--- config.mk ---
export PLATFORM = ihp-sg13g2
export DESIGN_NAME = temp_sample_ctrl
export DESIGN_NICKNAME = d
export VERILOG_FILES = /design/src/rtl/temp_sample_ctrl.sv
export SDC_FILE = /design/constraint.sdc
export NUM_CORES = 1
export LEC_CHECK = 0
export ABC_AREA = 1
export BUFFER_PORTS_ARGS = -buffer_cell sg13g2_buf_4
export CORE_MARGIN = 22
export CORE_UTILIZATION = 59
export CTS_CLUSTER_SIZE = 4
export DETAILED_ROUTE_END_ITERATION = 16
export PLACE_DENSITY = 0.75
export SETUP_SLACK_MARGIN = 0.2
export SLEW_MARGIN = 30
export SYNTH_ARGS = -nofsm -noshare
export SYNTH_HDL_FRONTEND = slang
export SYNTH_SLANG_ARGS = --single-unit
--- constraint.sdc ---
create_clock -name clk -period 8.1 [get_ports clk]
set_clock_uncertainty 0.15 [all_clocks]
set_input_delay 1.62 -clock clk [delete_from_list [all_inputs] [get_ports clk]]
set_output_delay 1.62 -clock clk [all_outputs]
set_load 0.005 [all_outputs]
--- src/rtl/temp_sample_ctrl.sv ---
// Periodic ADC sampler: averages 2^AVG_LOG2 samples and reports degrees C and F.
// Optional build macro TEMP_ALARM_EN adds a hysteretic over-temperature alarm output.
module temp_sample_ctrl #(
  parameter int SAMPLE_PERIOD = 1000,
  parameter int AVG_LOG2      = 2,
  parameter int TIMEOUT       = 256,
  parameter int ALARM_HI      = 60,
  parameter int ALARM_LO      = 55
) (
  input  logic        clk,
  input  logic        rst_n,
  input  logic        enable,
  output logic        adc_req,
  input  logic        adc_valid,
  input  logic [15:0] adc_data,
  output logic [15:0] c,
  output logic [15:0] f,
  output logic        data_valid,
  output logic        err
`ifdef TEMP_ALARM_EN
  ,
  output logic        alarm
`endif
);

  localparam int AW = 16 + AVG_LOG2;
  localparam logic [AVG_LOG2:0] LAST_N = (AVG_LOG2 + 1)'((1 << AVG_LOG2) - 1);

  if (SAMPLE_PERIOD < 1 || SAMPLE_PERIOD > (1 << 20)) begin : g_bad_period
    $error("temp_sample_ctrl: SAMPLE_PERIOD out of range");
  end
  if (AVG_LOG2 < 0 || AVG_LOG2 > 4 || TIMEOUT < 1) begin : g_bad_avg
    $error("temp_sample_ctrl: AVG_LOG2 or TIMEOUT out of range");
  end
  if (ALARM_LO > ALARM_HI) begin : g_bad_alarm
    $error("temp_sample_ctrl: ALARM_LO above ALARM_HI");
  end

  typedef enum logic [1:0] {S_IDLE, S_WAIT, S_REQ, S_CONV} state_t;

  state_t            state, state_nx;
  logic [31:0]       cnt;
  logic [AW-1:0]     acc, sum;
  logic [AVG_LOG2:0] n;
  logic              en_q, abort;
  logic              hs, tmo, keep, last;
  logic [15:0]       avg, c_new, f_new;

  assign hs   = (state == S_REQ) && adc_valid;
  assign tmo  = (state == S_REQ) && !adc_valid && (cnt == 32'(TIMEOUT - 1));
  assign keep = enable && !abort;
  assign last = (n == LAST_N);
  assign adc_req = (state == S_REQ);

  assign avg   = 16'(sum >> AVG_LOG2);
  assign c_new = 16'((32'(avg) * 32'd300) >> 10);
  assign f_new = 16'((32'(c_new) * 32'd9) / 32'd5 + 32'd32);

  always_comb begin
    state_nx = state;
    case (state)
      S_IDLE: if (enable) state_nx = S_WAIT;
      S_WAIT: begin
        if (!enable)                                 state_nx = S_IDLE;
        else if (cnt == 32'(SAMPLE_PERIOD - 1))      state_nx = S_REQ;
      end
      S_REQ: begin
        if (hs)       state_nx = !keep ? S_IDLE : (last ? S_CONV : S_WAIT);
        else if (tmo) state_nx = keep ? S_WAIT : S_IDLE;
      end
      S_CONV: state_nx = enable ? S_WAIT : S_IDLE;
      default: state_nx = S_IDLE;
    endcase
  end

  always_ff @(posedge clk or negedge rst_n) begin
    if (!rst_n) begin
      state <= S_IDLE;
      cnt   <= '0;
      abort <= 1'b0;
      en_q  <= 1'b0;
      err   <= 1'b0;
    end else begin
      state <= state_nx;
      en_q  <= enable;
      // one counter serves both the WAIT period and the REQ timeout
      if (state_nx != state)
        cnt <= '0;
      else if (state == S_WAIT || state == S_REQ)
        cnt <= cnt + 32'd1;
      // a request that outlives a drop of enable must end in IDLE even if enable returns
      if (state == S_REQ && state_nx == S_REQ)
        abort <= abort | ~enable;
      else
        abort <= 1'b0;
      if (tmo)
        err <= 1'b1;
      else if (enable && !en_q)
        err <= 1'b0;
    end
  end

  always_ff @(posedge clk or negedge rst_n) begin
    if (!rst_n) begin
      acc <= '0;
      n   <= '0;
      sum <= '0;
    end else begin
      if (hs && state_nx == S_CONV)
        sum <= acc + AW'(adc_data);
      if (state_nx == S_IDLE || state_nx == S_CONV || tmo) begin
        acc <= '0;
        n   <= '0;
      end else if (hs) begin
        acc <= acc + AW'(adc_data);
        n   <= n + 1'b1;
      end
    end
  end

  always_ff @(posedge clk or negedge rst_n) begin
    if (!rst_n) begin
      c          <= '0;
      f          <= '0;
      data_valid <= 1'b0;
    end else begin
      data_valid <= (state == S_CONV);
      if (state == S_CONV) begin
        c <= c_new;
        f <= f_new;
      end
    end
  end

`ifdef TEMP_ALARM_EN
  always_ff @(posedge clk or negedge rst_n) begin
    if (!rst_n)
      alarm <= 1'b0;
    else if (state == S_CONV) begin
      if (c_new >= 16'(ALARM_HI))
        alarm <= 1'b1;
      else if (c_new < 16'(ALARM_LO))
        alarm <= 1'b0;
    end
  end
`endif

endmodule

--- ihp-sg13g2_excerpts/config.mk ---
# Excerpt of ihp-sg13g2/config.mk
# A value set with ?= is a default, which the design's own settings replace.
export DONT_USE_CELLS += \
sg13g2_lgcp_1 \
sg13g2_sighold \
sg13g2_slgcp_1 \
sg13g2_dfrbp_2
export CORE_MARGIN ?= 17.5
export PLACE_DENSITY ?= 0.65
export MIN_ROUTING_LAYER    ?= Metal2
export MAX_ROUTING_LAYER    ?= Metal5
--- ihp-sg13g2_excerpts/tech.lef ---
# Excerpt of ihp-sg13g2/lef/sg13g2_tech.lef
LAYER Metal1
  TYPE ROUTING ;
  DIRECTION HORIZONTAL ;
  PITCH 0.42 ;
  WIDTH 0.16 ;
END Metal1
LAYER Metal2
  TYPE ROUTING ;
  DIRECTION VERTICAL ;
  PITCH 0.48 ;
  WIDTH 0.20 ;
END Metal2
LAYER Metal3
  TYPE ROUTING ;
  DIRECTION HORIZONTAL ;
  PITCH 0.42 ;
  WIDTH 0.20 ;
END Metal3
LAYER Metal4
  TYPE ROUTING ;
  DIRECTION VERTICAL ;
  PITCH 0.48 ;
  WIDTH 0.20 ;
END Metal4
LAYER Metal5
  TYPE ROUTING ;
  DIRECTION HORIZONTAL ;
  PITCH 0.42 ;
  WIDTH 0.20 ;
END Metal5
# Excerpt of ihp-sg13g2/lef/sg13g2_stdcell.lef
SITE CoreSite
  CLASS CORE ;
  SIZE 0.48 BY 3.78 ;
END CoreSite
--- ihp-sg13g2_excerpts/setRC.tcl ---
# Excerpt of ihp-sg13g2/setRC.tcl
# kohm/um and pF/um, for estimates until the routed wires are extracted.
set_layer_rc -layer Metal2 -resistance 2.53519E-03 -capacitance 1.69121E-04
set_layer_rc -layer Metal3 -resistance 1.54329E-03 -capacitance 1.82832E-04
set_layer_rc -layer Metal4 -resistance 6.31424E-04 -capacitance 1.66454E-04
set_layer_rc -layer Metal5 -resistance 6.84051E-04 -capacitance 8.57431E-05
set_wire_rc -signal -resistance 2.07259E-03 -capacitance 1.73072E-04
set_wire_rc -clock -resistance 2.48603E-03 -capacitance 1.44812E-04
--- ihp-sg13g2_excerpts/cells.lib ---
/* An excerpt, not the whole library; the values are those that the flow read. Cells: for some kinds
   of gate, the type with the most total area after synthesis of the first run. It also covers part
   of the worst setup path after synthesis of the first run. Delay tables are given for some arcs of
   that path. Where several tables fit an arc's edges, the slowest sets its delay; tables that set
   no delay on this path are left out. Further tables are examples, with their first few index
   points only. Other cells, attributes and tables are omitted. */
/* ihp-sg13g2/lib/sg13g2_stdcell_typ_1p20V_25C.lib */
library (sg13g2_stdcell_typ_1p20V_25C) {
  delay_model : table_lookup;
  capacitive_load_unit (1,pf);
  leakage_power_unit : "1pW";
  time_unit : "1ns";
  voltage_unit : "1V";
  input_threshold_pct_fall : 50;
  input_threshold_pct_rise : 50;
  nom_temperature : 25;
  nom_voltage : 1.2;
  output_threshold_pct_fall : 50;
  output_threshold_pct_rise : 50;
  slew_lower_threshold_pct_fall : 20;
  slew_lower_threshold_pct_rise : 20;
  slew_upper_threshold_pct_fall : 80;
  slew_upper_threshold_pct_rise : 80;
  operating_conditions (sg13g2_stdcell_typ_1p20V_25C) {
    process : 1;
    temperature : 25;
    voltage : 1.2;
  }
  power_lut_template (POWER_7x7ds1) {
    variable_1 : input_transition_time;
    variable_2 : total_output_net_capacitance;
  }
  lu_table_template (TIMING_DELAY_7x7ds1) {
    variable_1 : input_net_transition;
    variable_2 : total_output_net_capacitance;
  }
  power_lut_template (passive_POWER_7x1ds1) {
    variable_1 : input_transition_time;
  }
  cell (sg13g2_dfrbpq_1) {
    area : 48.9888;
    cell_leakage_power : 510.516;
    pin (Q) {
      direction : "output";
      function : "IQ";
      max_capacitance : 0.3;
    }
    pin (CLK) {
      direction : "input";
      capacitance : 0.00276968;
      internal_power () {
        rise_power (passive_POWER_7x1ds1) {
          index_1 ("0.0186, 0.0966");
          values ( \
            "0.0110468, 0.0106605" \
          );
        }
      }
    }
    pin (D) {
      direction : "input";
      capacitance : 0.00141962;
    }
    pin (RESET_B) {
      direction : "input";
      capacitance : 0.00508666;
    }
    ff (IQ,IQN) {
      clear : "RESET_B'";
      clocked_on : "CLK";
      next_state : "D";
    }
  }
  cell (sg13g2_inv_1) {
    area : 5.4432;
    cell_leakage_power : 63.0032;
    pin (Y) {
      direction : "output";
      function : "!(A)";
      max_capacitance : 0.3;
    }
    pin (A) {
      direction : "input";
      capacitance : 0.00286745;
    }
  }
  cell (sg13g2_nand2_1) {
    area : 7.2576;
    cell_leakage_power : 81.2456;
    pin (Y) {
      direction : "output";
      function : "!(A*B)";
      max_capacitance : 0.3;
      internal_power () {
        related_pin : "B";
        rise_power (POWER_7x7ds1) {
          index_1 ("0.0186, 0.0966, 0.174");
          index_2 ("0.001, 0.0234, 0.039");
          values ( \
            "0.00191815, 0.00206323, 0.00203896", \
            "0.00176814, 0.00192937, 0.00193448", \
            "0.00188254, 0.00186873, 0.00190522" \
          );
        }
      }
    }
    pin (A) {
      direction : "input";
      capacitance : 0.00288593;
    }
    pin (B) {
      direction : "input";
      capacitance : 0.00297812;
    }
  }
  cell (sg13g2_nor2_1) {
    area : 7.2576;
    cell_leakage_power : 82.9235;
    pin (Y) {
      direction : "output";
      function : "!(A+B)";
      max_capacitance : 0.3;
    }
    pin (A) {
      direction : "input";
      capacitance : 0.00304068;
    }
    pin (B) {
      direction : "input";
      capacitance : 0.00291906;
    }
  }
  cell (sg13g2_o21ai_1) {
    area : 9.072;
    pin (Y) {
      direction : "output";
      function : "!((A1+A2)*B1)";
      max_capacitance : 0.3;
      timing () {
        related_pin : "A2";
        timing_sense : negative_unate;
        timing_type : combinational;
        cell_rise (TIMING_DELAY_7x7ds1) {
          index_1 ("0.0186, 0.0966, 0.174, 0.3294, 0.6408, 1.263, 2.5074");
          index_2 ("0.001, 0.0234, 0.039, 0.0648, 0.108, 0.18, 0.3");
          values ( \
            "0.0584838, 0.216364, 0.323736, 0.501108, 0.797254, 1.29094, 2.11355", \
            "0.0878974, 0.251992, 0.359716, 0.537206, 0.834034, 1.32767, 2.1505", \
            "0.108542, 0.286795, 0.394957, 0.572486, 0.869307, 1.3633, 2.186", \
            "0.138326, 0.351492, 0.466028, 0.646014, 0.942668, 1.43697, 2.25916", \
            "0.182284, 0.454787, 0.590403, 0.787454, 1.09313, 1.58775, 2.4096", \
            "0.246029, 0.602823, 0.773941, 1.01491, 1.36082, 1.8818, 2.7062", \
            "0.341258, 0.812032, 1.03885, 1.34698, 1.78162, 2.39048, 3.28783" \
          );
        }
      }
    }
    pin (A1) {
      direction : "input";
      capacitance : 0.00337155;
    }
    pin (A2) {
      direction : "input";
      capacitance : 0.0033406;
    }
    pin (B1) {
      direction : "input";
      capacitance : 0.00320963;
    }
  }
  cell (sg13g2_xnor2_1) {
    area : 14.5152;
    cell_leakage_power : 194.767;
    pin (Y) {
      direction : "output";
      function : "!(A^B)";
      max_capacitance : 0.3;
      timing () {
        related_pin : "B";
        timing_sense : positive_unate;
        timing_type : combinational;
        when : "A";
        cell_fall (TIMING_DELAY_7x7ds1) {
          index_1 ("0.0186, 0.0966, 0.174, 0.3294, 0.6408, 1.263, 2.5074");
          index_2 ("0.001, 0.0234, 0.039, 0.0648, 0.108, 0.18, 0.3");
          values ( \
            "0.0719399, 0.16319, 0.226812, 0.332832, 0.510714, 0.807499, 1.30246", \
            "0.103958, 0.197621, 0.261463, 0.36738, 0.544958, 0.841922, 1.3369", \
            "0.124748, 0.219568, 0.283388, 0.389361, 0.566959, 0.863857, 1.35867", \
            "0.154555, 0.252014, 0.315671, 0.421833, 0.598694, 0.895938, 1.39053", \
            "0.19492, 0.296388, 0.360298, 0.466335, 0.643191, 0.939194, 1.43381", \
            "0.244924, 0.354675, 0.419307, 0.524735, 0.701758, 0.997893, 1.49123", \
            "0.304219, 0.432399, 0.497355, 0.60497, 0.782212, 1.07803, 1.5721" \
          );
        }
      }
    }
    pin (A) {
      direction : "input";
      capacitance : 0.00562179;
    }
    pin (B) {
      direction : "input";
      capacitance : 0.00508831;
    }
  }
}
# [Word level (Yosys, flattened, before mapping)]
# Index checks and enable logic that the tools add are counted.
[classes] addsub=4 mul=2 div=1 magnitude_cmp=0 n_eq_ne=9 n_shift=0 mux=19 bitwise=2 n_reduce_logical=18
[op_table] operator="2-to-1 mux 32 bit" count=2
[op_table] operator="2-to-1 mux 18 bit" count=2
[op_table] operator="adder 32 x 1 -> 32 bit, second input constant" count=1
[op_table] operator="divider 20 x 3 -> 32 bit, second input constant" count=1
[op_table] operator="equality test 32 x 10 -> 1 bit, second input constant" count=1
[op_table] operator="equality test 32 x 8 -> 1 bit, second input constant" count=1
[op_table] operator="multiplier 16 x 7 -> 23 bit, second input constant" count=1
[op_table] operator="multiplier 15 x 4 -> 19 bit, second input constant" count=1
[op_table] operator="adder 18 x 16 -> 18 bit" count=1
[op_table] operator="adder 16 x 6 -> 16 bit, second input constant" count=1
[op_table] operator="2-to-1 mux 2 bit" count=7
[op_table] operator="equality test 2 bit, second input constant" count=4
[op_table] operator="one-hot mux 2 bit (4 select lines)" count=1
[op_table] operator="logical AND 1 bit" count=7
[op_table] operator="2-to-1 mux 3 bit" count=2
[op_table] operator="nonzero test 2 bit" count=3
[op_table] operator="2-to-1 mux 1 bit" count=5
[op_table] operator="logical NOT 2 bit" count=2
[op_table] operator="adder 3 x 1 -> 3 bit, second input constant" count=1
[op_table] operator="equality test 3 x 2 -> 1 bit, second input constant" count=1
[op_table] operator="logical NOT 1 bit" count=3
[op_table] operator="logical OR 1 bit" count=3
[op_table] operator="equality test 2 x 1 -> 1 bit, second input constant" count=1
[op_table] operator="inequality test 2 bit" count=1
[op_table] operator="2 further kinds" count=2
[word_totals] regBits=108 latchBits=0 ram_bits=0 rom_bits=0 in_bits=20 out_inout_bits=35 elab_cells=66 mem_count=0

# [Logic depth before layout (Yosys ltp)]
# Gate-level depths: netlist of the first run.
[depth] word_depth=10 mapped_depth=107 depth_no_buf=106

# [Least setup slack after synthesis of the first run]
# OpenSTA, ideal clock, no wires.
[synth_timing] path_kind="reg2reg" startpoint="register sum[8]" endpoint="register f[0]" setup_time_ns=0.122 arrival_ns=6.100 path_slack_ns=1.728 stages_incl_launch_ff=89 period_less_slack_ns=6.372 path_cell_list="dfrbpq_1 > buf_16 > inv_2 > nand2_1 > a21oi_1 > nand2b_2 > nand2_2 > xnor2_1 > xnor2_1 > nand2b_1 > inv_1 > o21ai_1 > nand2_2 > xnor2_1 > nand3_1 > nand2_1 > nand4_1 > nand2_1 > (+53 left out) > nand2_2 > nand2_2 > nand2_2 > nand3_1 > nand2_2 > nand2_2 > nand2_2 > nand3_1 > nand2_2 > nor2_1 > a21oi_2 > or2_1 > nand3_1 > nor2b_1 > nand2_1 > nand3_1 > nand2_2 > a21oi_2"
[synth_between] elab_chain_len=4
[synth_lines] element="start: declaration" line_no="43" text="logic [AW-1:0] acc, sum;"
[synth_lines] element="start signal: assignment" line_no="110" text="sum <= acc + AW'(adc_data);"
[synth_lines] element="multiplier 16 x 7 -> 23 bit" line_no="56" text="assign c_new = 16'((32'(avg) * 32'd300) >> 10);"
[synth_lines] element="multiplier 15 x 4 -> 19 bit" line_no="57" text="assign f_new = 16'((32'(c_new) * 32'd9) / 32'd5 + 32'd32);"
[synth_lines] element="divider 20 x 3 -> 32 bit" line_no="57"
[synth_lines] element="adder 16 x 6 -> 16 bit" line_no="57"
[synth_lines] element="end signal: assignment" line_no="130" text="f <= f_new;"
[synth_lines] element="end: declaration" line_no="17" text="output logic [15:0] f,"
# No other way between the ends.
# A chain may end at the register's enable or synchronous reset.

# [Worst setup path after layout of the first run]
# Same ends and word-level chain as after synthesis.

# [Use of the excerpt's cells after synthesis of the first run]
[synth_cells_by_type] cell="dfrbpq_1" count=106 total_area_um2=5192.8
[synth_cells_by_type] cell="nand2_1" count=244 total_area_um2=1770.9
[synth_cells_by_type] cell="xnor2_1" count=78 total_area_um2=1132.2
[synth_cells_by_type] cell="nor2_1" count=137 total_area_um2=994.3
[synth_cells_by_type] cell="inv_1" count=158 total_area_um2=860.0
[synth_cells_by_type] cell="o21ai_1" count=58 total_area_um2=526.2
[synth_cells_by_type] cell="other types (30)" count=535 total_area_um2=5611.9
[synth_cells_by_type] cell="total" count=1316 total_area_um2=16088.2

# [Cell delays on the worst setup path before layout of the first run]
# OpenSTA, ideal clock, no wires.
[synth_path_start] path_kind="reg2reg" launch_clock_arrival_ns=0.0000
[synth_arcs] cell="dfrbpq_1" arc="CLK -> Q" edges="rise -> fall" input_transition_ns=0.0000 output_load_pF=0.0168 arc_delay_ns=0.1839
[synth_arcs] cell="buf_16" arc="A -> X" edges="fall -> fall" input_transition_ns=0.0597 output_load_pF=0.0394 arc_delay_ns=0.0895
[synth_arcs] cell="inv_2" arc="A -> Y" edges="fall -> rise" input_transition_ns=0.0247 output_load_pF=0.0093 arc_delay_ns=0.0315
[synth_arcs] cell="nand2_1" arc="B -> Y" edges="rise -> fall" input_transition_ns=0.0274 output_load_pF=0.0059 arc_delay_ns=0.0584
[synth_arcs] cell="a21oi_1" arc="A1 -> Y" edges="fall -> rise" input_transition_ns=0.0480 output_load_pF=0.0053 arc_delay_ns=0.0826
[synth_arcs] cell="nand2b_2" arc="A_N -> Y" edges="rise -> rise" input_transition_ns=0.0734 output_load_pF=0.0233 arc_delay_ns=0.1290
[synth_arcs] cell="nand2_2" arc="A -> Y" edges="rise -> fall" input_transition_ns=0.0654 output_load_pF=0.0108 arc_delay_ns=0.0644
[synth_arcs] cell="xnor2_1" arc="B -> Y" edges="fall -> fall" input_transition_ns=0.0518 output_load_pF=0.0101 arc_delay_ns=0.1232
[synth_arcs] cell="xnor2_1" arc="B -> Y" edges="fall -> fall" input_transition_ns=0.0793 output_load_pF=0.0029 arc_delay_ns=0.1048
[synth_arcs] cell="nand2b_1" arc="B -> Y" edges="fall -> rise" input_transition_ns=0.0401 output_load_pF=0.0086 arc_delay_ns=0.0568
[synth_arcs] cell="inv_1" arc="A -> Y" edges="rise -> fall" input_transition_ns=0.0528 output_load_pF=0.0060 arc_delay_ns=0.0428
[synth_arcs] cell="o21ai_1" arc="A2 -> Y" edges="fall -> rise" input_transition_ns=0.0312 output_load_pF=0.0060 arc_delay_ns=0.0984
[synth_arcs] cell="(+65 left out)"
[synth_arcs] cell="nand2_2" arc="A -> Y" edges="fall -> rise" input_transition_ns=0.0430 output_load_pF=0.0106 arc_delay_ns=0.0416
[synth_arcs] cell="nand3_1" arc="A -> Y" edges="rise -> fall" input_transition_ns=0.0410 output_load_pF=0.0083 arc_delay_ns=0.0970
[synth_arcs] cell="nand2_2" arc="A -> Y" edges="fall -> rise" input_transition_ns=0.0952 output_load_pF=0.0116 arc_delay_ns=0.0595
[synth_arcs] cell="nor2_1" arc="B -> Y" edges="rise -> fall" input_transition_ns=0.0478 output_load_pF=0.0055 arc_delay_ns=0.0422
[synth_arcs] cell="a21oi_2" arc="B1 -> Y" edges="fall -> rise" input_transition_ns=0.0448 output_load_pF=0.0171 arc_delay_ns=0.0982
[synth_arcs] cell="or2_1" arc="B -> X" edges="rise -> rise" input_transition_ns=0.0992 output_load_pF=0.0060 arc_delay_ns=0.1019
[synth_arcs] cell="nand3_1" arc="A -> Y" edges="rise -> fall" input_transition_ns=0.0373 output_load_pF=0.0108 arc_delay_ns=0.1108
[synth_arcs] cell="nor2b_1" arc="B_N -> Y" edges="fall -> fall" input_transition_ns=0.1134 output_load_pF=0.0057 arc_delay_ns=0.1084
[synth_arcs] cell="nand2_1" arc="A -> Y" edges="fall -> rise" input_transition_ns=0.0341 output_load_pF=0.0031 arc_delay_ns=0.0333
[synth_arcs] cell="nand3_1" arc="C -> Y" edges="rise -> fall" input_transition_ns=0.0376 output_load_pF=0.0055 arc_delay_ns=0.0907
[synth_arcs] cell="nand2_2" arc="B -> Y" edges="fall -> rise" input_transition_ns=0.0842 output_load_pF=0.0058 arc_delay_ns=0.0534
[synth_arcs] cell="a21oi_2" arc="A1 -> Y" edges="rise -> fall" input_transition_ns=0.0378 output_load_pF=0.0014 arc_delay_ns=0.0438
[synth_capture] arrival_ns=6.0999 required_ns=7.8277 path_slack_ns=1.7278

==> reports/results.txt, run 1 <==
status -> complete, but fails checks
failing checks -> fanout limit
Pins Over Slew Limit -> 0
max-fanout violation count -> 1
Vias -> 7982
Max Cap Viol -> 0
synth-to-layout area growth -> 11.3%
IO Count -> 55
DRC -> 0
layout cell share with drive strength beyond 1 -> 18.0%
Seq/Total Area, Yosys -> 32.3%
Metal2 WL -> 14000 um
setup TNS -> 0 ns
initial antenna violation count -> 0
syn avg cell area -> 12.2 um2
actual slew at the worst max-slew pin -> 0.539 ns
final instance area -> 17900 um2
P_int -> 0.00109 W
Sequential Power Share -> 55.7%
synthesized area -> 16100 um2
# clock sinks -> 106
port buffer count -> 53
via/cell ratio -> 5.56
post-route ant nets -> 0
Post-Route WL -> 25800 um
gp weighted congestion -> 0.511
core area -> 26800 um2
DRT iter0 DRCs -> 281
register bit total from synthesis -> 106
Cell variety after synth -> 36
CP Buf/Inv Count -> 12
clk slew on worst S/H paths -> 0.03 ns
CP required -> 8.13 ns
most used cell, CP -> nand2_2
FP Rows -> 43
Peak VDD IR -> 0.00220 V
first-pass GRT wire length -> 42100 um
TritonCTS clock tree -> done
Initial DRT Pass Iterations -> 4
clk root buf -> buf_8
Combinational Power Share -> 10.2%
Fin. Hold Viols -> 0
post-synthesis cell count -> 1316
htree depth -> 4
Cell Area, Placed -> 16700 um2
main combinational cell family by area after synthesis -> simple AND/OR/NAND/NOR gates
period utilization -> 89.5%
CP Capture Type -> flip-flop
Max Buffers Root-to-Sink -> 2
die footprint -> 43700 um2
xor/xnor share of the synthesized area -> 10.5%
max_slew headroom -> 78.5%
Max Fanout on Critical Path -> 8
mux cell area share after synthesis -> 0.451%
setup violators final -> 0
Net Count, Synth -> 1336
FMAX -> 138 MHz
crit path launch type -> flip-flop
# fillers -> 1433
Layout Utilization -> 66.9%
chip height -> 209 um
Remaining Overflow, GRT -> 0
critical path type -> flip-flop to flip-flop
n_taps -> 0
Pleak -> 652 nW
CP peak stage delay -> 0.20 ns
Power Density -> 73.6 nW/um2
compound-cell area share of the yosys netlist -> 8.93%
Skew-Pair Late Insertion Delay -> 0.30 ns
Yosys Warn Count -> 1
post-synthesis simple-gate area fraction -> 38.5%
Psw -> 0.000231 W
Slowest-stage cell, CP -> dfrbpq_2
Clock Power Share -> 34.1%
hpwl dp -> 20400 um
DR WL Metal3 -> 11000 um
final net count -> 1452
initial core utilization -> 60.1%
min cycle time layout -> 7.25 ns
DR WL Metal4 -> 593 um
die width -> 209 um
all-layer global routing usage -> 7.73%
unrepaired setup endpoints after global routing -> no
vias in the first global route -> 7745
WL/cell -> 17.9 um
CP delay by family, top -> simple AND/OR/NAND/NOR gates
Hold WC Path Type -> flip-flop to flip-flop
worst path arrival time -> 7.27 ns
largest net degree at the start of global routing -> 17
sw frac -> 17.5%
ant diodes -> 0
CTS buffer count -> 17
-- state kept, by name, indices dropped and copies added, names as in the netlist --
| name | flops |
|---|---|
| abort | 1 |
| acc | 18 |
| c | 15 |
| cnt | 32 |
| data_valid | 1 |
| en_q | 1 |
| err | 1 |
| f | 16 |
| n | 3 |
| state | 2 |
| sum | 16 |
-- what timing repair did --
item	CTS	global route
resized for setup	0	33
endpoints found under the hold margin	0	0
setup buffers	0	32
endpoints found under the setup margin	0	7
hold buffers	0	0
-- power by group through the flow --
stage           logic, W  clock network [W]  registers, W
6_report        0.000134           0.000449      0.000734
2_1_floorplan  0.0000814                  0      0.000740
5_1_grt         0.000148           0.000475      0.000736
4_1_cts         0.000135           0.000458      0.000735
3_5_place_dp    0.000134                  0      0.000741
3_3_place_gp    0.000132                  0      0.000740
-- per-stage QoR --
step                hold WS [ns]  total power (W)  instances  setup WS [ns]
CTS                        0.140          0.00133       1404          0.540
finish                     0.141          0.00132       1436          0.853
global route               0.156          0.00136       1436          0.131
floorplan                  0.112         0.000821       1316           1.73
detailed placement         0.133         0.000875       1381          0.588
global placement           0.128         0.000873       1381          0.926
-- worst paths after layout --
path / cells past startpoint / endpoint / startpoint / slack (ns)
worst min register to register: 1 / cnt[31] / cnt[31] / 0.14
worst max register to register: 89 / f[0] / sum[8] / 0.85
max in group asynchronous: 5 / f[4] / rst_n / 5.51
min in group asynchronous: 1 / cnt[3] / rst_n / 1.37
worst max-delay path: 89 / f[0] / sum[8] / 0.85
worst min-delay path: 1 / cnt[31] / cnt[31] / 0.14
-- synthesized netlist by cell type (all sizes together) --
library cell	count	share of area [%]
and3	7	0.55
nor4	9	0.61
mux2	4	0.45
tielo	1	0.045
dfrbpq	106	32
nand2b	33	2.1
nand2	351	18
nor2	144	6.7
nand3	96	5.4
nor3	34	2.0
nand3b	2	0.16
nand4	8	0.54
buf	31	2.7
and2	6	0.34
inv	184	6.7
xnor2	78	7.0
o21ai	58	3.3
nor2b	23	1.4
xor2	38	3.4
a221oi	2	0.18
a22oi	2	0.13
a21o	6	0.47
or2	9	0.51
a21oi	84	4.9
-- worst reg2reg max path: cells and delay by family, from the launching register on --
kind | cells | stage delay [ns]
and+or+nand+nor | 70 | 5.04
buffers and inverters | 12 | 0.85
AOI/OAI and AO/OA | 5 | 0.58
xor gates and xnor gates | 2 | 0.30
DFF | 1 | 0.20
-- metal layers --
metal,share of wire (%),vias up,global-route usage (%)
Metal5,0.45,-,0
Metal4,2.3,8,0.0299
Metal3,43,121,12.5
Metal2,54,3415,19.1
Metal1,-,4438,-
-- cell families after synthesis --
| family | count (synthesis) |
|---|---|
| other cells | 1 |
| mux | 4 |
| simple gates | 722 |
| flops | 106 |
| xor+xnor | 116 |
| buf+inv | 215 |
| compound gates | 152 |
-- layout by cell type (no fill, tap or decap), types with 10 or more instances in the layout --
cell type / instances
inv_1: 162
nor2b_1: 20
o21ai_1: 58
xor2_1: 38
buf_16: 16
dfrbpq_1: 99
nor2_1: 134
nand3_1: 96
nor3_1: 33
nor2_2: 10
buf_4: 56
inv_2: 19
buf_1: 68
xnor2_1: 78
nand2b_1: 25
nand2_1: 236
a21oi_1: 76
nand2_2: 115
-- area by class of cell --
cell class / count / area, um2 / area share [%]
clock buffers: 17 / 749 / 4.19
clock inverters: 6 / 32.7 / 0.182
inverters: 184 / 1090 / 6.06
repair buffers: 128 / 1370 / 7.66
multi-input cells: 994 / 9450 / 52.8
tie cells: 1 / 7.26 / 0.0405
flip-flops and latches: 106 / 5210 / 29.1
Power figures use the tool's default switching activity.
==> run 2, diff against run 1 <==
--- a/config.mk
+++ b/config.mk
@@ -7,12 +7,14 @@
 export LEC_CHECK = 0
 export ABC_AREA = 1
 export BUFFER_PORTS_ARGS = -buffer_cell sg13g2_buf_4
+export CORE_ASPECT_RATIO = 0.7
 export CORE_MARGIN = 22
 export CORE_UTILIZATION = 59
 export CTS_CLUSTER_SIZE = 4
 export DETAILED_ROUTE_END_ITERATION = 16
 export PLACE_DENSITY = 0.75
 export SETUP_SLACK_MARGIN = 0.2
+export SKIP_CTS_REPAIR_TIMING = 1
 export SLEW_MARGIN = 30
 export SYNTH_ARGS = -nofsm -noshare
 export SYNTH_HDL_FRONTEND = slang
==> reports/results.txt, run 2 (synthesis gave the netlist of run 1 again) <==
clk root buf -> buf_8
CP peak stage delay -> 0.23 ns (+0.03 ns)
Pins Over Slew Limit -> 0 (unchanged)
setup violators final -> 0 (unchanged)
TritonCTS clock tree -> done
hold slack -> 0.148 ns (+0.00785 ns)
Skew-Pair Late Insertion Delay -> 0.30 ns (about the same)
n_taps -> 0 (unchanged)
CP delay by family, top -> simple AND/OR/NAND/NOR gates
CP required -> 8.13 ns (about the same)
Max Cap Viol -> 0 (unchanged)
commonest non-fill, non-tap cells in the layout -> 226 x nand2_1, 160 x inv_1, 133 x nor2_1
DRT iter0 DRCs -> 344 (+22%)
all-layer global routing usage -> 8.34% (+0.61 points)
FP Rows -> 36 (-16%)
Initial DRT Pass Iterations -> 5 (+1)
die width -> 241 um (+15%)
failing checks -> fanout limit
clk slew on worst S/H paths -> 0.03 ns (about the same)
DR WL Metal3 -> 12800 um (+16%)
core area -> 26800 um2 (+0.32%)
die footprint -> 44000 um2 (+0.53%)
max-fanout violation count -> 1 (unchanged)
gp weighted congestion -> 0.484 (-5.3%)
Post-Route WL -> 28400 um (+10%)
ant diodes -> 0 (unchanged)
chip height -> 182 um (-13%)
initial antenna violation count -> 0 (unchanged)
unrepaired setup endpoints after global routing -> no
Fin. Hold Viols -> 0 (unchanged)
commonest non-fill, non-tap cell in the layout -> nand2_1
largest net degree at the start of global routing -> 17 (unchanged)
most used cell, CP -> nand2_2
crit path launch type -> flip-flop
Max Fanout on Critical Path -> 5 (-3)
final instance area -> 18200 um2 (+1.6%)
hpwl dp -> 21800 um (+6.9%)
Slowest-stage cell, CP -> xnor2_1
worst path arrival time -> 7.29 ns (+0.02 ns)
Metal2 WL -> 14800 um (+5.2%)
port buffer count -> 53 (unchanged)
status -> complete, but fails checks
Hold WC Path Type -> flip-flop to flip-flop
vias in the first global route -> 8169 (+5.5%)
layout cell share with drive strength beyond 1 -> 18.6% (+0.67 points)
FMAX -> 138 MHz (-0.26%)
Remaining Overflow, GRT -> 0 (unchanged)
IO Count -> 55 (unchanged)
htree depth -> 4 (unchanged)
Pleak -> 651 nW (-0.17%)
max FFs per register -> 32 (unchanged)
Vias -> 8371 (+4.9%)
DR WL Metal4 -> 822 um (+39%)
Max Buffers Root-to-Sink -> 2 (unchanged)
Cell Area, Placed -> 16700 um2 (about the same)
Largest Register -> cnt
DRC -> 0 (unchanged)
# clock sinks -> 106 (unchanged)
via/cell ratio -> 5.69 (+2.4%)
CTS buffer count -> 17 (unchanged)
setup TNS -> 0 ns (unchanged)
max_slew headroom -> 74.7% (-3.8 points)
first-pass GRT wire length -> 45800 um (+8.8%)
period utilization -> 89.7% (+0.23 points)
Power Density -> 73.0 nW/um2 (-0.80%)
CP Buf/Inv Count -> 4 (-8)
synth-to-layout area growth -> 13.0%
final net count -> 1486 (+2.3%)
CP Capture Type -> flip-flop
Regs by FF count -> cnt: 32 flops, acc: 18 flops
critical path type -> flip-flop to flip-flop
min cycle time layout -> 7.27 ns (+0.0189 ns)
actual slew at the worst max-slew pin -> 0.633 ns (+0.0948 ns)
initial core utilization -> 59.9% (-0.19 points)
post-route ant nets -> 0 (unchanged)
WL/cell -> 19.3 um (+7.6%)
Peak VDD IR -> 0.00532 V (+140%)
[run 2: cell count changes in the layout (fill, tap and decap cells not counted), moves of 3 or more]
cell      delta
buf_1       +32
dfrbpq_1     -3
nand2_1     -10
nand2_2     +10
dfrbpq_2     +3
[run 2: worst register-to-register path: cells and delay by family (launching register included)]
kind                   cells  stage delay (ns)
XOR/XNOR                   6             0.89
flip-flops                 1             0.21
AO/OA/AOI/OAI              3             0.34
buffers and inverters      4             0.25
AND/OR/NAND/NOR           76             5.32
[run 2: stage by stage]
step                setup WS (ns)  utilization, %  total power [W]  std cells
finish                      0.834            67.7          0.00133       1470
global route               0.0164            67.7          0.00137       1470
CTS                         0.542            65.3          0.00134       1403
detailed placement          0.564            62.3         0.000875       1380
global placement            0.921            62.3         0.000873       1380
floorplan                    1.73               -         0.000821       1316
[run 2: routing by layer]
layer | global-route usage, % | vias up | share of wire, %
Metal1 | - | 4507 | -
Metal2 | 19.7 | 3675 | 52
Metal3 | 14.2 | 187 | 45
Metal4 | 0.0497 | 2 | 2.9
Metal5 | 0 | - | 0.078
[run 2: cell type report]
type	count	area [um2]
Tie cell	1	7.26
Timing Repair Buffer	162	1620
Multi-Input combinational cell	994	9480
Inverter	184	1090
Sequential cell	106	5210
Clock buffer	17	749
Clock inverter	6	32.7
Fill cell	1373	8660
[run 2: final timing paths]
check | from | endpoint | slack (ns) | depth (start not counted)
setup / recovery | sum[10] | f[0] | 0.83 | 89
hold / removal | cnt[31] | cnt[31] | 0.15 | 1
setup reg to reg | sum[10] | f[0] | 0.83 | 89
hold reg to reg | cnt[31] | cnt[31] | 0.15 | 1
max in group asynchronous | rst_n | f[0] | 5.37 | 6
min in group asynchronous | rst_n | cnt[25] | 1.36 | 1
[run 2: where the power goes]
group	total (W)	internal [W]	switching, W
combinational	0.000138	0.0000627	0.0000752
clock	0.000456	0.000298	0.000158
sequential	0.000734	0.000727	0.00000745
==> run 3, diff against run 2 <==
--- a/config.mk
+++ b/config.mk
@@ -9,10 +9,10 @@
 export BUFFER_PORTS_ARGS = -buffer_cell sg13g2_buf_4
 export CORE_ASPECT_RATIO = 0.7
 export CORE_MARGIN = 22
-export CORE_UTILIZATION = 59
+export CORE_UTILIZATION = 50
 export CTS_CLUSTER_SIZE = 4
 export DETAILED_ROUTE_END_ITERATION = 16
-export PLACE_DENSITY = 0.75
+export PLACE_DENSITY = 0.64
 export SETUP_SLACK_MARGIN = 0.2
 export SKIP_CTS_REPAIR_TIMING = 1
 export SLEW_MARGIN = 30
==> reports/results.txt, run 3 (synthesis gave the netlist of run 1 again) <==
commonest non-fill, non-tap cell in the layout -> nand2_1
port buffer count -> 53 (unchanged)
Layout Utilization -> 56.1% (-12 points)
Max Buffers Root-to-Sink -> 2 (unchanged)
multi-input logic area -> 9400 um2 (-0.80%)
vias in the first global route -> 8231 (+0.76%)
first-pass GRT wire length -> 45600 um (-0.50%)
crit path launch type -> flip-flop
largest net degree at the start of global routing -> 17 (unchanged)
die width -> 258 um (+7.1%)
IO Count -> 55 (unchanged)
Largest Register -> cnt
core area -> 31600 um2 (+18%)
CP peak stage delay -> 0.21 ns (-0.02 ns)
Regs by FF count -> cnt: 32 flops, acc: 18 flops
Slowest-stage cell, CP -> dfrbpq_1
hold slack -> 0.150 ns (+0.00155 ns)
Placed Cells incl. Taps -> 1382 (+0.14%)
period utilization -> 90.8% (+1.1 points)
Max Cap Viol -> 0 (unchanged)
Pleak -> 951 nW (+46%)
hpwl dp -> 22300 um (+2.6%)
setup TNS -> 0 ns (unchanged)
# fillers -> 1846 (+34%)
Post-Route WL -> 27600 um (-2.9%)
max-fanout violation count -> 1 (unchanged)
worst path arrival time -> 7.40 ns (+0.11 ns)
DR WL Metal3 -> 13100 um (+2.5%)
unrepaired setup endpoints after global routing -> yes
# clock sinks -> 106 (unchanged)
post-route ant nets -> 0 (unchanged)
Remaining Overflow, GRT -> 0 (unchanged)
FP Rows -> 39 (+8.3%)
Initial DRT Pass Iterations -> 4 (-1)
critical path type -> flip-flop to flip-flop
WL/cell -> 19.4 um (+0.49%)
clk slew on worst S/H paths -> 0.03 ns (about the same)
initial antenna violation count -> 0 (unchanged)
gp weighted congestion -> 0.479 (-0.97%)
Skew-Pair Late Insertion Delay -> 0.31 ns (about the same)
TritonCTS clock tree -> done
max FFs per register -> 32 (unchanged)
DRT iter0 DRCs -> 353 (+2.6%)
n_taps -> 0 (unchanged)
Max Fanout on Critical Path -> 6 (+1)
DRC -> 0 (unchanged)
Metal2 WL -> 14100 um (-4.2%)
ant diodes -> 0 (unchanged)
chip height -> 194 um (+6.5%)
max_slew headroom -> 83.7% (+9.0 points)
fin cells -> 1421 (-3.3%)
worst reg-to-reg setup slack -> 0.74 ns (-0.09 ns)
initial core utilization -> 51.0% (-9.0 points)
Hold WC Path Type -> flip-flop to flip-flop
min cycle time layout -> 7.36 ns (+0.0915 ns)
Vias -> 7975 (-4.7%)
most used cell, CP -> nand2_2
highest routed layer -> Metal4
Pins Over Slew Limit -> 0 (unchanged)
failing checks -> fanout limit
commonest non-fill, non-tap cells in the layout -> 242 x nand2_1, 164 x inv_1, 136 x nor2_1
Peak VDD IR -> 0.00415 V (-22%)
htree depth -> 4 (unchanged)
actual slew at the worst max-slew pin -> 0.409 ns (-0.225 ns)
Final Power -> 0.00133 W (about the same)
setup violators final -> 0 (unchanged)
CP Capture Type -> flip-flop
all-layer global routing usage -> 7.51% (-0.83 points)
CTS buffer count -> 17 (unchanged)
Fin. Hold Viols -> 0 (unchanged)
Power Density -> 75.0 nW/um2 (+2.7%)
CP required -> 8.14 ns (about the same)
via/cell ratio -> 5.61 (-1.4%)
status -> complete, but fails checks
layout cell share with drive strength beyond 1 -> 16.7% (-1.9 points)
clk root buf -> buf_8
die footprint -> 50200 um2 (+14%)
DR WL Metal4 -> 332 um (-60%)
synth-to-layout area growth -> 10.0%
sequential cell area -> 5200 um2 (-0.17%)
FMAX -> 136 MHz (-1.2%)
final net count -> 1437 (-3.3%)
## run 3: cell types whose count changed in the layout (fill, tap and decap cells not counted), sizes merged
| cell | change |
|---|---|
| buf | -49 |
## run 3: worst max-delay path, delay by kind of cell (launching register included)
family	cells	cell delay (ns)
compound gates	6	0.68
xor+xnor	1	0.12
buf+inv	7	0.47
flops	1	0.21
simple gates	77	5.58
## run 3: final timing paths
path	from	end	depth (start not counted)
max	sum[7]	f[0]	91
min	cnt[31]	cnt[31]	1
max reg2reg	sum[7]	f[0]	91
min reg2reg	cnt[31]	cnt[31]	1
max in group asynchronous	rst_n	sum[15]	5
min in group asynchronous	rst_n	cnt[31]	1
## run 3: final cells by class
type | count | share of cell area (%)
multi-input cells | 994 | 53.1
flip-flops and latches | 106 | 29.4
repair buffers | 113 | 6.93
inverters | 184 | 6.11
clock buffers | 17 | 4.23
clock inverters | 6 | 0.185
tie cells | 1 | 0.0410
## run 3: power by group
group | switching [W] | internal (W)
registers | 0.00000802 | 0.000727
logic | 0.0000732 | 0.0000610
clock network | 0.000159 | 0.000298
total | 0.000241 | 0.00109
## run 3: metrics by stage
stage	area (um2)	setup WS [ns]
final	17700	0.742
after global routing	17700	-0.0699
after CTS	17500	0.521
after detailed placement	16800	0.569
after global placement	16800	0.858
after floorplan	16100	1.73
## run 3: routing by layer
layer	up-vias	GRT usage, %
Metal5	-	0
Metal4	0	0
Metal3	89	13.2
Metal2	3465	17.3
Metal1	4421	-
